`config.mk`:
```
export PLATFORM = ihp-sg13g2
export DESIGN_NAME = maj_vote_arbiter
export DESIGN_NICKNAME = d
export VERILOG_FILES = /design/src/rtl/maj_vote_pkg.sv /design/src/rtl/maj5_core.sv /design/src/rtl/maj_vote_arbiter.sv
export SDC_FILE = /design/constraint.sdc
export NUM_CORES = 1
export LEC_CHECK = 0
export ABC_AREA = 1
export BUFFER_PORTS_ARGS = -buffer_cell sg13g2_buf_2
export CAP_MARGIN = 20
export CORE_MARGIN = 20
export CORE_UTILIZATION = 25
export CTS_CLUSTER_DIAMETER = 200
export CTS_CLUSTER_SIZE = 5
export DETAILED_ROUTE_END_ITERATION = 10
export GPL_ROUTABILITY_DRIVEN = 0
export HOLD_SLACK_MARGIN = 0.05
export PLACE_DENSITY = 0.48
export SYNTH_ARGS = -nofsm -noshare
export SYNTH_HDL_FRONTEND = slang
export SYNTH_SLANG_ARGS = --single-unit
```
`constraint.sdc`:
```
create_clock -name clk -period 2.4 [get_ports clk]
set_input_delay 0.36 -clock clk [delete_from_list [all_inputs] [get_ports clk]]
set_output_delay 0.36 -clock clk [all_outputs]
set_load 0.05 [all_outputs]
```
`src/rtl/maj_vote_pkg.sv`:
```
// Shared types, constants and round-robin helper for the majority-vote arbiter.
package maj_vote_pkg;

  typedef enum logic [1:0] {
    IDLE = 2'd0,
    EVAL = 2'd1,
    RESP = 2'd2
  } state_t;

  localparam int VOTE_W     = 5;
  localparam int MAJ_THRESH = 3;
  localparam int RR_MAX     = 8;

  // First set request bit at or after ptr, scanning upward and wrapping at n_req.
  // Request bits at or above n_req must be zero.
  function automatic logic [2:0] next_rr(input logic [RR_MAX-1:0] req,
                                         input logic [2:0]        ptr,
                                         input int                n_req);
    logic [2:0] win;
    logic       found;
    int         idx;
    win   = '0;
    found = 1'b0;
    for (int i = 0; i < RR_MAX; i++) begin
      idx = (int'(ptr) + i) % n_req;
      if (i < n_req && !found && req[idx[2:0]]) begin
        win   = idx[2:0];
        found = 1'b1;
      end
    end
    return win;
  endfunction

endpackage

```
`src/rtl/maj5_core.sv`:
```
// Combinational 5-input majority built from an 8-to-1 mux.
// The low three votes pick how many of the top two are still needed.
module maj5_core
  import maj_vote_pkg::*;
(
  input  logic [VOTE_W-1:0] i_vote,
  output logic              o_maj
);

  logic w_a;
  logic w_b;

  assign w_a = i_vote[4];
  assign w_b = i_vote[3];

  // Mux on the low three bits: 0 ones -> 0, 1 -> a&b, 2 -> a|b, 3 -> 1
  always_comb begin
    o_maj = 1'b0;
    case (i_vote[2:0])
      3'd0:    o_maj = 1'b0;
      3'd1:    o_maj = w_a & w_b;
      3'd2:    o_maj = w_a & w_b;
      3'd3:    o_maj = w_a | w_b;
      3'd4:    o_maj = w_a & w_b;
      3'd5:    o_maj = w_a | w_b;
      3'd6:    o_maj = w_a | w_b;
      3'd7:    o_maj = 1'b1;
      default: o_maj = 1'b0;
    endcase
  end

endmodule

```
`src/rtl/maj_vote_arbiter.sv`:
```
// Round-robin arbiter sharing one majority core between N_REQ requesters.
// Flow: arbitrate (IDLE/RESP edge) -> EVAL (gnt high) -> RESP (rsp_valid high).
module maj_vote_arbiter
  import maj_vote_pkg::*;
#(
  parameter int N_REQ = 4,
  parameter int ID_W  = 2
) (
  input  logic                      clk,
  input  logic                      reset_n,
  input  logic [N_REQ-1:0]          req,
  input  logic [VOTE_W*N_REQ-1:0]   vote,
  output logic [N_REQ-1:0]          gnt,
  output logic                      busy,
  output logic                      rsp_valid,
  output logic [ID_W-1:0]           rsp_id,
  output logic                      rsp_maj
);

  state_t              r_state;
  state_t              w_next;
  logic [ID_W-1:0]     r_ptr;
  logic [ID_W-1:0]     r_id;
  logic [ID_W-1:0]     r_rsp_id;
  logic [ID_W-1:0]     w_win;
  logic [VOTE_W-1:0]   r_vote;
  logic [VOTE_W-1:0]   w_win_vote;
  logic [N_REQ-1:0]    r_gnt;
  logic                r_maj;
  logic                w_arb;
  logic                w_maj;

  // Arbitration happens on any edge leaving IDLE or RESP with a pending request
  assign w_arb      = (r_state != EVAL) && (|req);
  assign w_win      = ID_W'(next_rr(8'(req), 3'(r_ptr), N_REQ));
  assign w_win_vote = vote[VOTE_W*w_win +: VOTE_W];

  maj5_core u_core (
    .i_vote (r_vote),
    .o_maj  (w_maj)
  );

  // Next-state logic for the capture/evaluate/respond sequence
  always_comb begin
    w_next = r_state;
    case (r_state)
      IDLE:    if (|req) w_next = EVAL;
      EVAL:    w_next = RESP;
      RESP:    w_next = (|req) ? EVAL : IDLE;
      default: w_next = IDLE;
    endcase
  end

  // State register
  always_ff @(posedge clk or negedge reset_n) begin
    if (!reset_n) r_state <= IDLE;
    else          r_state <= w_next;
  end

  // Capture winner on arbitration edges, register the result when leaving EVAL
  always_ff @(posedge clk or negedge reset_n) begin
    if (!reset_n) begin
      r_gnt    <= '0;
      r_ptr    <= '0;
      r_id     <= '0;
      r_vote   <= '0;
      r_rsp_id <= '0;
      r_maj    <= 1'b0;
    end else begin
      r_gnt <= '0;
      if (w_arb) begin
        r_vote <= w_win_vote;
        r_id   <= w_win;
        r_gnt  <= N_REQ'(1) << w_win;
        r_ptr  <= (w_win == ID_W'(N_REQ - 1)) ? '0 : w_win + 1'b1;
      end
      if (r_state == EVAL) begin
        r_maj    <= w_maj;
        r_rsp_id <= r_id;
      end
    end
  end

  assign gnt       = r_gnt;
  assign busy      = (r_state != IDLE);
  assign rsp_valid = (r_state == RESP);
  assign rsp_id    = r_rsp_id;
  assign rsp_maj   = r_maj;

endmodule

```
# Word-level counts from Yosys, hierarchy flattened
# Cells that the tools add are included.
# op_classes
n_lt_le_gt_ge	4
shift	2
n_eq_ne	12
n_bitwise	5
multipliers	1
n_addsub	4
n_reduce_logical	16
muxes	21
# ops
op	n
variable part select 20 x 6 -> 5 bit	1
== test 3 bit (second input constant)	4
< comparator 3 x 4 -> 1 bit (second input constant)	3
2-to-1 mux 2 bit	6
binary-select mux 1 bit (select 3 bit)	3
2-to-1 mux 1 bit	8
== test 3 x 2 -> 1 bit (second input constant)	2
one-hot mux 2 bit (3 select lines)	1
OR reduction 2 bit	3
OR reduction 3 bit	2
multiplier 3 x 2 -> 5 bit (first input constant)	1
adder 2 x 1 -> 2 bit (second input constant)	2
adder 2 bit (second input constant)	2
== test 2 bit (second input constant)	2
logical AND 1 bit	4
< comparator 2 x 4 -> 1 bit (second input constant)	1
2-to-1 mux 4 bit	1
one-hot mux 1 bit (4 select lines)	1
OR reduction 4 bit	1
<< shifter 1 x 2 -> 4 bit (first input constant)	1
bitwise AND 1 bit (first input constant)	3
== test 3 x 1 -> 1 bit (second input constant)	1
zero test 1 bit	3
zero test 3 bit	1
other kinds (8)	8
# totals
regBits	18
word_cells	72
output_inout_bits	9
input_bits	26

# Logic depth before layout (Yosys ltp)
# Gate-level depths: netlist (run 1).
# depth
word_depth	15
mapped_depth	16
ltp_nobuf	14

# By module
# A second synthesis (run 1) with hierarchy kept.
# unflattened
hier_cells	156
hier_area_um2	2164.6
# by_module_without_submodules
module	seq_area_each_um2	area_each_um2	n_inst	cells_each
maj_vote_arbiter	881.8	2059.3	1	144
maj5_core	0.0	105.2	1	12

# Worst setup path before layout (run 1)
# OpenSTA, ideal clock, no wires.
# synth_path
kind	input to register
startpoint	input req[3]
endpoint	register r_vote[0]
stages	14
setup_slack_ns	1.098
setup_ns	0.118
n_path_buf	1
required_time_ns	2.282
t_arrival_ns	1.184
cell_sequence	nand2_1 > nand2_2 > nand2_2 > nand2_2 > nor2_2 > nand2_1 > nand2_1 > nand2_2 > buf_8 > nand2_2 > nor2b_1 > nor2_1 > nor2b_1 > nor2b_2
# synth_via
elab_chain_len	14
word_cells_on_any_way	25
cone_classes	1 x mul; 1 x shift; 15 x mux; 8 x reduce/logical
# synth_lines
item	line	rtl
start, declared	maj_vote_arbiter.sv:11	input logic [N_REQ-1:0] req,
binary-select mux 1 bit (select 2 bit)	maj_vote_pkg.sv:26	if (i < n_req && !found && req[idx[2:0]]) begin
2-to-1 mux 1 bit (implied by the code)	maj_vote_pkg.sv:26	
2-to-1 mux 1 bit	maj_vote_pkg.sv:26	
zero test 1 bit	maj_vote_pkg.sv:26	
logical AND 1 bit	maj_vote_pkg.sv:26	
2-to-1 mux 1 bit	maj_vote_pkg.sv:26	
zero test 1 bit	maj_vote_pkg.sv:26	
logical AND 1 bit	maj_vote_pkg.sv:26	
2-to-1 mux 1 bit	maj_vote_pkg.sv:26	
zero test 1 bit	maj_vote_pkg.sv:26	
logical AND 1 bit	maj_vote_pkg.sv:26	
2-to-1 mux 2 bit	maj_vote_pkg.sv:26	
multiplier 3 x 2 -> 5 bit	maj_vote_arbiter.sv:36	assign w_win_vote = vote[VOTE_W*w_win +: VOTE_W];
variable part select 20 x 6 -> 5 bit	maj_vote_arbiter.sv:36	
end signal, assigned	maj_vote_arbiter.sv:72	r_vote <= w_win_vote;
end, declared	maj_vote_arbiter.sv:26	logic [VOTE_W-1:0] r_vote;
# Several ways; a longest one is shown, not always the timed one. The select of a mux whose other input is x is not followed.
# A chain may end at the register's enable or synchronous reset.

# Worst setup path after layout (run 1)
# layout_path
startpoint	register r_ptr[0]
endpoint	register r_vote[0]
# layout_via
elab_chain_len	15
word_cells_on_any_way	32
cone_classes	3 x add/sub; 1 x mul; 1 x shift; 15 x mux; 3 x bitwise; 9 x reduce/logical
# layout_lines
item	line	rtl
start, declared	maj_vote_arbiter.sv:22	logic [ID_W-1:0] r_ptr;
start signal, assigned	maj_vote_arbiter.sv:75	r_ptr <= (w_win == ID_W'(N_REQ - 1)) ? '0 : w_win + 1'b1;
adder 2 x 1 -> 2 bit	maj_vote_pkg.sv:25	idx = (int'(ptr) + i) % n_req;
OR reduction 2 bit (no line)	n/a	
bitwise AND 1 bit (no line)	n/a	
binary-select mux 1 bit (select 3 bit)	maj_vote_pkg.sv:26	
2-to-1 mux 1 bit (implied by the code)	maj_vote_pkg.sv:26	
logical AND 1 bit	maj_vote_pkg.sv:26	
2-to-1 mux 1 bit	maj_vote_pkg.sv:26	
zero test 1 bit	maj_vote_pkg.sv:26	
logical AND 1 bit	maj_vote_pkg.sv:26	
2-to-1 mux 1 bit	maj_vote_pkg.sv:26	
zero test 1 bit	maj_vote_pkg.sv:26	
logical AND 1 bit	maj_vote_pkg.sv:26	
2-to-1 mux 2 bit *	maj_vote_pkg.sv:26	
multiplier 3 x 2 -> 5 bit *	maj_vote_arbiter.sv:36	
variable part select 20 x 6 -> 5 bit *	maj_vote_arbiter.sv:36	
# Every way passes the cells marked *; elsewhere a longest branch is shown, timed or not. The select of a mux whose other input is x is not followed.

==> results of run 1 <==
## area by class of cell
| cell class | count | area, µm² | area share |
|---|---|---|---|
| multi-input combinational | 131 | 1154 | 0.4429 |
| sequential | 18 | 881.8 | 0.3384 |
| timing repair buffer | 41 | 359.3 | 0.1379 |
| inverter | 21 | 127.0 | 0.04875 |
| clock buffer | 5 | 72.58 | 0.02786 |
| clock inverter | 2 | 10.89 | 0.004178 |
## worst max-delay path: cells and delay by family, from the launching register on
family | cells | cell delay, ps
XOR/XNOR | 1 | 210
flip-flops | 1 | 260
AND/OR/NAND/NOR | 11 | 770
buffers and inverters | 2 | 380
## cell families after synthesis
| group | synth area share |
|---|---|
| simple gates | 0.4538 |
| buf+inv | 0.09076 |
| compound gates | 0.04862 |
| flops | 0.3938 |
| xor+xnor | 0.01297 |
## flip-flops by register name (all words and copies together) (netlist names)
signal,cells
r_vote,5
gnt,4
r_id,2
r_ptr,2
r_state,2
rsp_id,2
rsp_maj,1
## cell usage after synthesis, types with 2 or more instances
master,count,area (µm²)
o21ai_1,5,45.36
nor2_1,20,145.2
nand2_1,34,246.8
nand3_1,19,172.4
nand2b_1,3,27.22
nor2_2,7,76.20
nand2_2,15,163.3
nor2b_1,13,117.9
dfrbpq_1,18,881.8
a21oi_1,7,63.50
inv_1,20,108.9
nor4_1,2,21.77
nor2b_2,2,25.40
## final timing paths
| kind | endpoint | cells after the start | slack [ps] | startpoint |
|---|---|---|---|---|
| max | r_vote[0]$_DFFE_PN0P_ | 14 | 690 | r_ptr[0]$_DFFE_PN0P_ |
| min | r_state[0]$_DFFE_PN0P_ | 1 | 270 | r_state[0]$_DFFE_PN0P_ |
| max reg2reg | r_vote[0]$_DFFE_PN0P_ | 14 | 690 | r_ptr[0]$_DFFE_PN0P_ |
| min reg2reg | r_state[0]$_DFFE_PN0P_ | 1 | 270 | r_state[0]$_DFFE_PN0P_ |
| max in group asynchronous | r_vote[4]$_DFFE_PN0P_ | 2 | 1730 | reset_n |
| min in group asynchronous | rsp_maj$_DFFE_PN0P_ | 1 | 410 | reset_n |
## metal layers
metal / vias up / wire length (µm) / track usage
Metal1: 643 / - / -
Metal2: 454 / 2364 / 0.08353
Metal4: 0 / 0 / 0
Metal3: 0 / 1957 / 0.05991
Metal5: - / 0 / 0
## stage by stage
step / worst slack (ps) / std cells / util
global route: 457.1 / 218 / 0.3053
floorplan: 1098 / 173 / -
detailed placement: 695.2 / 211 / 0.2955
CTS: 668.2 / 218 / 0.3053
finish: 690.0 / 218 / 0.3053
global placement: 673.3 / 211 / 0.2955
==> run_results.csv, run 1 <==
group,metric,value,unit
placed_design,placed_cell_area,2522,µm²
floorplanning,row_count,24,
placed_design,portBuffers,34,
worst_setup_path,critPathMaxFanout,8,
finish,area_growth,16.37,%
synth,synthFlopType,"dfrbpq_1",
timing,fin_skew,2.466,ps
route,vias,1097,
route,routed_wl,4.322,mm
clock_network,htreeDepth,2,
timing,hold_viol_final,0,
synth,ys_types,21,
worst_setup_path,path_common_cell,"nand2_1",
floorplanning,die_h,134.6,µm
run_status,outcome,"complete, no violations",
timing,hold_ws,273.9,ps
route,drt-initial-drc-count,60,
synth,synth-seq-cells,18,
synth,syn_inst,173,
timing,fin_crit,1710,ps
clock_network,cts.repair.resized,0,
clock_network,cts_tree,"done",
worst_setup_path,crit_slowest_cell,"dfrbpq_1",
clock_network,cts_buffers,5,
global_routing,grt_max_degree,9,
clock_network,cts_sinks,18,
finish,final_cell_mix,"34 x nand2_1, 34 x buf_2, 22 x inv_1",
timing,totalNegativeSetupSlack,0,ps
floorplanning,die_width,134.6,µm
worst_setup_path,crit_chain,"buf_1 > xor2_1 > nor2_1 > nor2_1 > nand2_1 > nand2_1 > nand2_1 > nand2_2 > buf_1 > nor2_2 > nand2_1 > nand3_1 > nor2b_1 > nor2b_2",
worst_setup_path,critPathCaptureType,"register",
placed_design,hpwl,3.660,mm
synth,yosysWarnings,1,
clock_network,clk_latency,180,ps
synth,ys_seq_area_frac,0.3938,
route,first_pass_iters,4,
finish,drive_above_1_share,0.2936,
global_routing,grt_pass1_wl,7.012,mm
clock_network,cts_buffer_depth,2,
floorplanning,boundaryPins,35,
clock_network,cts.clk_slew.worst_paths,40,ps
worst_setup_path,startpoint_type,"register",
route,vias_per_cell,5.032,
global_routing,overflow,0,
timing,setup_viol,0,
timing,fin_crit_sh,0.7125,
worst_hold_path,hp-class,"register to register",
finish,antenna_cells,0,
floorplanning,n_tap_cell,0,
worst_setup_path,worstPathArrival,1780,ps
clock_network,ctsHoldBuffers,0,
route,drcViolationCount,0,
worst_setup_path,required,2470,ps
timing,max_slew_margin,0.9032,
clock_network,post-cts-setup-buffer-count,0,
synth,avgSynthCellArea,12.94,µm²
global_routing,antenna_found_initial,0,
finish,design_area,2605,µm²
floorplanning,core,8535,µm²
route,ant_nets,0,
timing,rsz0062_at_grt,"false",
finish,fin_nets,244,
worst_setup_path,max_stage_delay,260,ps
worst_setup_path,path_class,"register to register",
global_routing,track_usage,0.03517,
timing,drv_fanout,0,
route,avgRoutedWirePerCell,19.83,µm
synth,syn_area,2239,µm²
timing,fmax,584.8,MHz
timing,worst_pin_slew,242.7,ps
global_routing,grt_pass1_vias,1224,
flow_run,maxCapViolCount,0,
floorplanning,die_area,18130,µm²
clock_network,clock-root-buffer,"buf_4",
timing,drv_slew,0,
synth,synth_nets,199,
floorplanning,initial_utilization,0.2623,
finish,fillers,609,
Power of run 1 is not shown: default switching activity piles up to over one toggle a cycle in this logic, so the estimate is an artifact.
==> run 2: changes to the inputs <==
==> constraint.sdc (replaced) <==
create_clock -name clk -period 1.6 [get_ports clk]
set_input_delay 0.24 -clock clk [delete_from_list [all_inputs] [get_ports clk]]
set_output_delay 0.24 -clock clk [all_outputs]
set_load 0.05 [all_outputs]
==> run_results.csv, run 2 (synthesized netlist as in run 1, its figures left out) <==
group,metric,value,unit
timing,fin_skew,3.652,ps
timing,drv_fanout,0,
finish,fin_nets,252,
timing,rsz0062_at_grt,"false",
route,drt-initial-drc-count,28,
worst_hold_path,hp-class,"input port to asynchronous set/reset pin",
clock_network,htreeDepth,2,
finish,drive_above_1_share,0.2920,
worst_setup_path,critPathCaptureType,"register",
finish,final_common_cell,"buf_2",
finish,largest_reg_flops,5,
worst_setup_path,critPathLaunch,"r_ptr[0]$_DFFE_PN0P_",
worst_setup_path,crit_family,"simple AND/OR/NAND/NOR gates",
clock_network,cts_buffers,5,
clock_network,cts_buffer_depth,2,
floorplanning,boundaryPins,35,
timing,setup_ws,177.4,ps
worst_setup_path,crit_chain,"buf_4 > xor2_1 > nand2_2 > nand2_2 > nor2_2 > nand2_2 > nand2_2 > nor2_2 > buf_1 > nand3_1 > nand3_1 > nor2b_1 > nor2b_1",
timing,max_slew_margin,0.9012,
route,drcViolationCount,0,
clock_network,clock-root-buffer,"buf_4",
worst_setup_path,worstPathArrival,1490,ps
worst_setup_path,startpoint_type,"register",
timing,hold_viol_final,0,
floorplanning,die_width,134.6,µm
floorplanning,die_h,134.6,µm
timing,fin_crit_sh,0.8891,
floorplanning,initial_utilization,0.2623,
timing,worst_pin_slew,247.8,ps
route,ant_nets,0,
clock_network,ctsHoldBuffers,0,
route,first_pass_iters,3,
route,avgRoutedWirePerCell,20.38,µm
worst_setup_path,required,1670,ps
timing,drv_slew,0,
timing,fin_crit,1423,ps
placed_design,post-place-ws,107.2,ps
clock_network,cts.clk_slew.worst_paths,40,ps
flow_run,maxCapViolCount,0,
global_routing,overflow,0,
global_routing,track_usage,0.03699,
timing,totalNegativeSetupSlack,0,ps
worst_setup_path,rr_startpoint,"r_ptr[0]$_DFFE_PN0P_",
placed_design,portBuffers,34,
route,vias_per_cell,4.987,
route,vias,1127,
floorplanning,n_tap_cell,0,
finish,final_cell_mix,"35 x buf_2, 34 x nand2_1, 22 x inv_1",
global_routing,grt_pass1_vias,1244,
worst_setup_path,path_buf_inv,2,
floorplanning,row_count,24,
finish,regMostFlops,"r_vote",
finish,seq_area,881.8,µm²
finish,fillers,612,
worst_setup_path,path_class,"register to register",
worst_setup_path,crit_slowest_cell,"dfrbpq_1",
floorplanning,die_area,18130,µm²
route,routed_wl,4.606,mm
global_routing,grt_max_degree,9,
placed_design,hpwl,3.747,mm
finish,antenna_cells,0,
finish,area_growth,19.37,%
finish,multi_input_area,1154,µm²
global_routing,antenna_found_initial,0,
timing,setup_viol,0,
global_routing,grt_pass1_wl,7.329,mm
clock_network,cts_sinks,18,
worst_setup_path,path_common_cell,"nand2_2",
worst_setup_path,max_stage_delay,190,ps
run_status,outcome,"complete, no violations",
timing,fmax,702.9,MHz
floorplanning,core,8535,µm²
worst_setup_path,critPathMaxFanout,8,
clock_network,cts_tree,"done",
clock_network,clk_latency,180,ps
==> run 2: layout make-up <==
type	count	area share
clock buffers	5	0.02716
clock inverters	2	0.004073
inverters	21	0.04752
multi-input cells	131	0.4318
flip-flops and latches	18	0.3299
repair buffers	49	0.1595
==> run 2: path summary, 6_finish.rpt <==
check | cells after the start | endpoint | slack, ps
hold / removal | 1 | gnt[0]$_DFF_PN0_ | 260
setup reg to reg | 13 | r_vote[4]$_DFFE_PN0P_ | 180
min in group clk | 1 | r_state[0]$_DFFE_PN0P_ | 270
max in group asynchronous | 2 | r_vote[2]$_DFFE_PN0P_ | 1050
setup / recovery | 13 | r_vote[4]$_DFFE_PN0P_ | 180
hold reg to reg | 1 | r_state[0]$_DFFE_PN0P_ | 270
==> run 2: per-layer routing <==
metal / global-route usage / up-vias / wire length, µm
Metal5: 0 / - / 0
Metal4: 0 / 0 / 0
Metal3: 0.05971 / 0 / 2087
Metal2: 0.09225 / 469 / 2518
Metal1: - / 658 / -
==> run 2: repair_timing <==
action	4_1_cts	5_1_grt
endpoints found under the hold margin	0	0
setup buffers	0	5
endpoints found under the setup margin	0	6
gates resized for setup	0	2
==> run 2: through the flow <==
| step | utilization | std cells | hold slack [ps] | area [µm²] |
|---|---|---|---|---|
| 5_1_grt | 0.3131 | 226 | 257.6 | 2673 |
| 6_report | 0.3131 | 226 | 261.4 | 2673 |
| 2_1_floorplan | - | 173 | 245.6 | 2239 |
| 4_1_cts | 0.3080 | 221 | 259.7 | 2629 |
| 3_5_place_dp | 0.2983 | 214 | 262.6 | 2546 |
| 3_3_place_gp | 0.2983 | 214 | 266.5 | 2546 |
Power of run 2 is left out for the same reason.
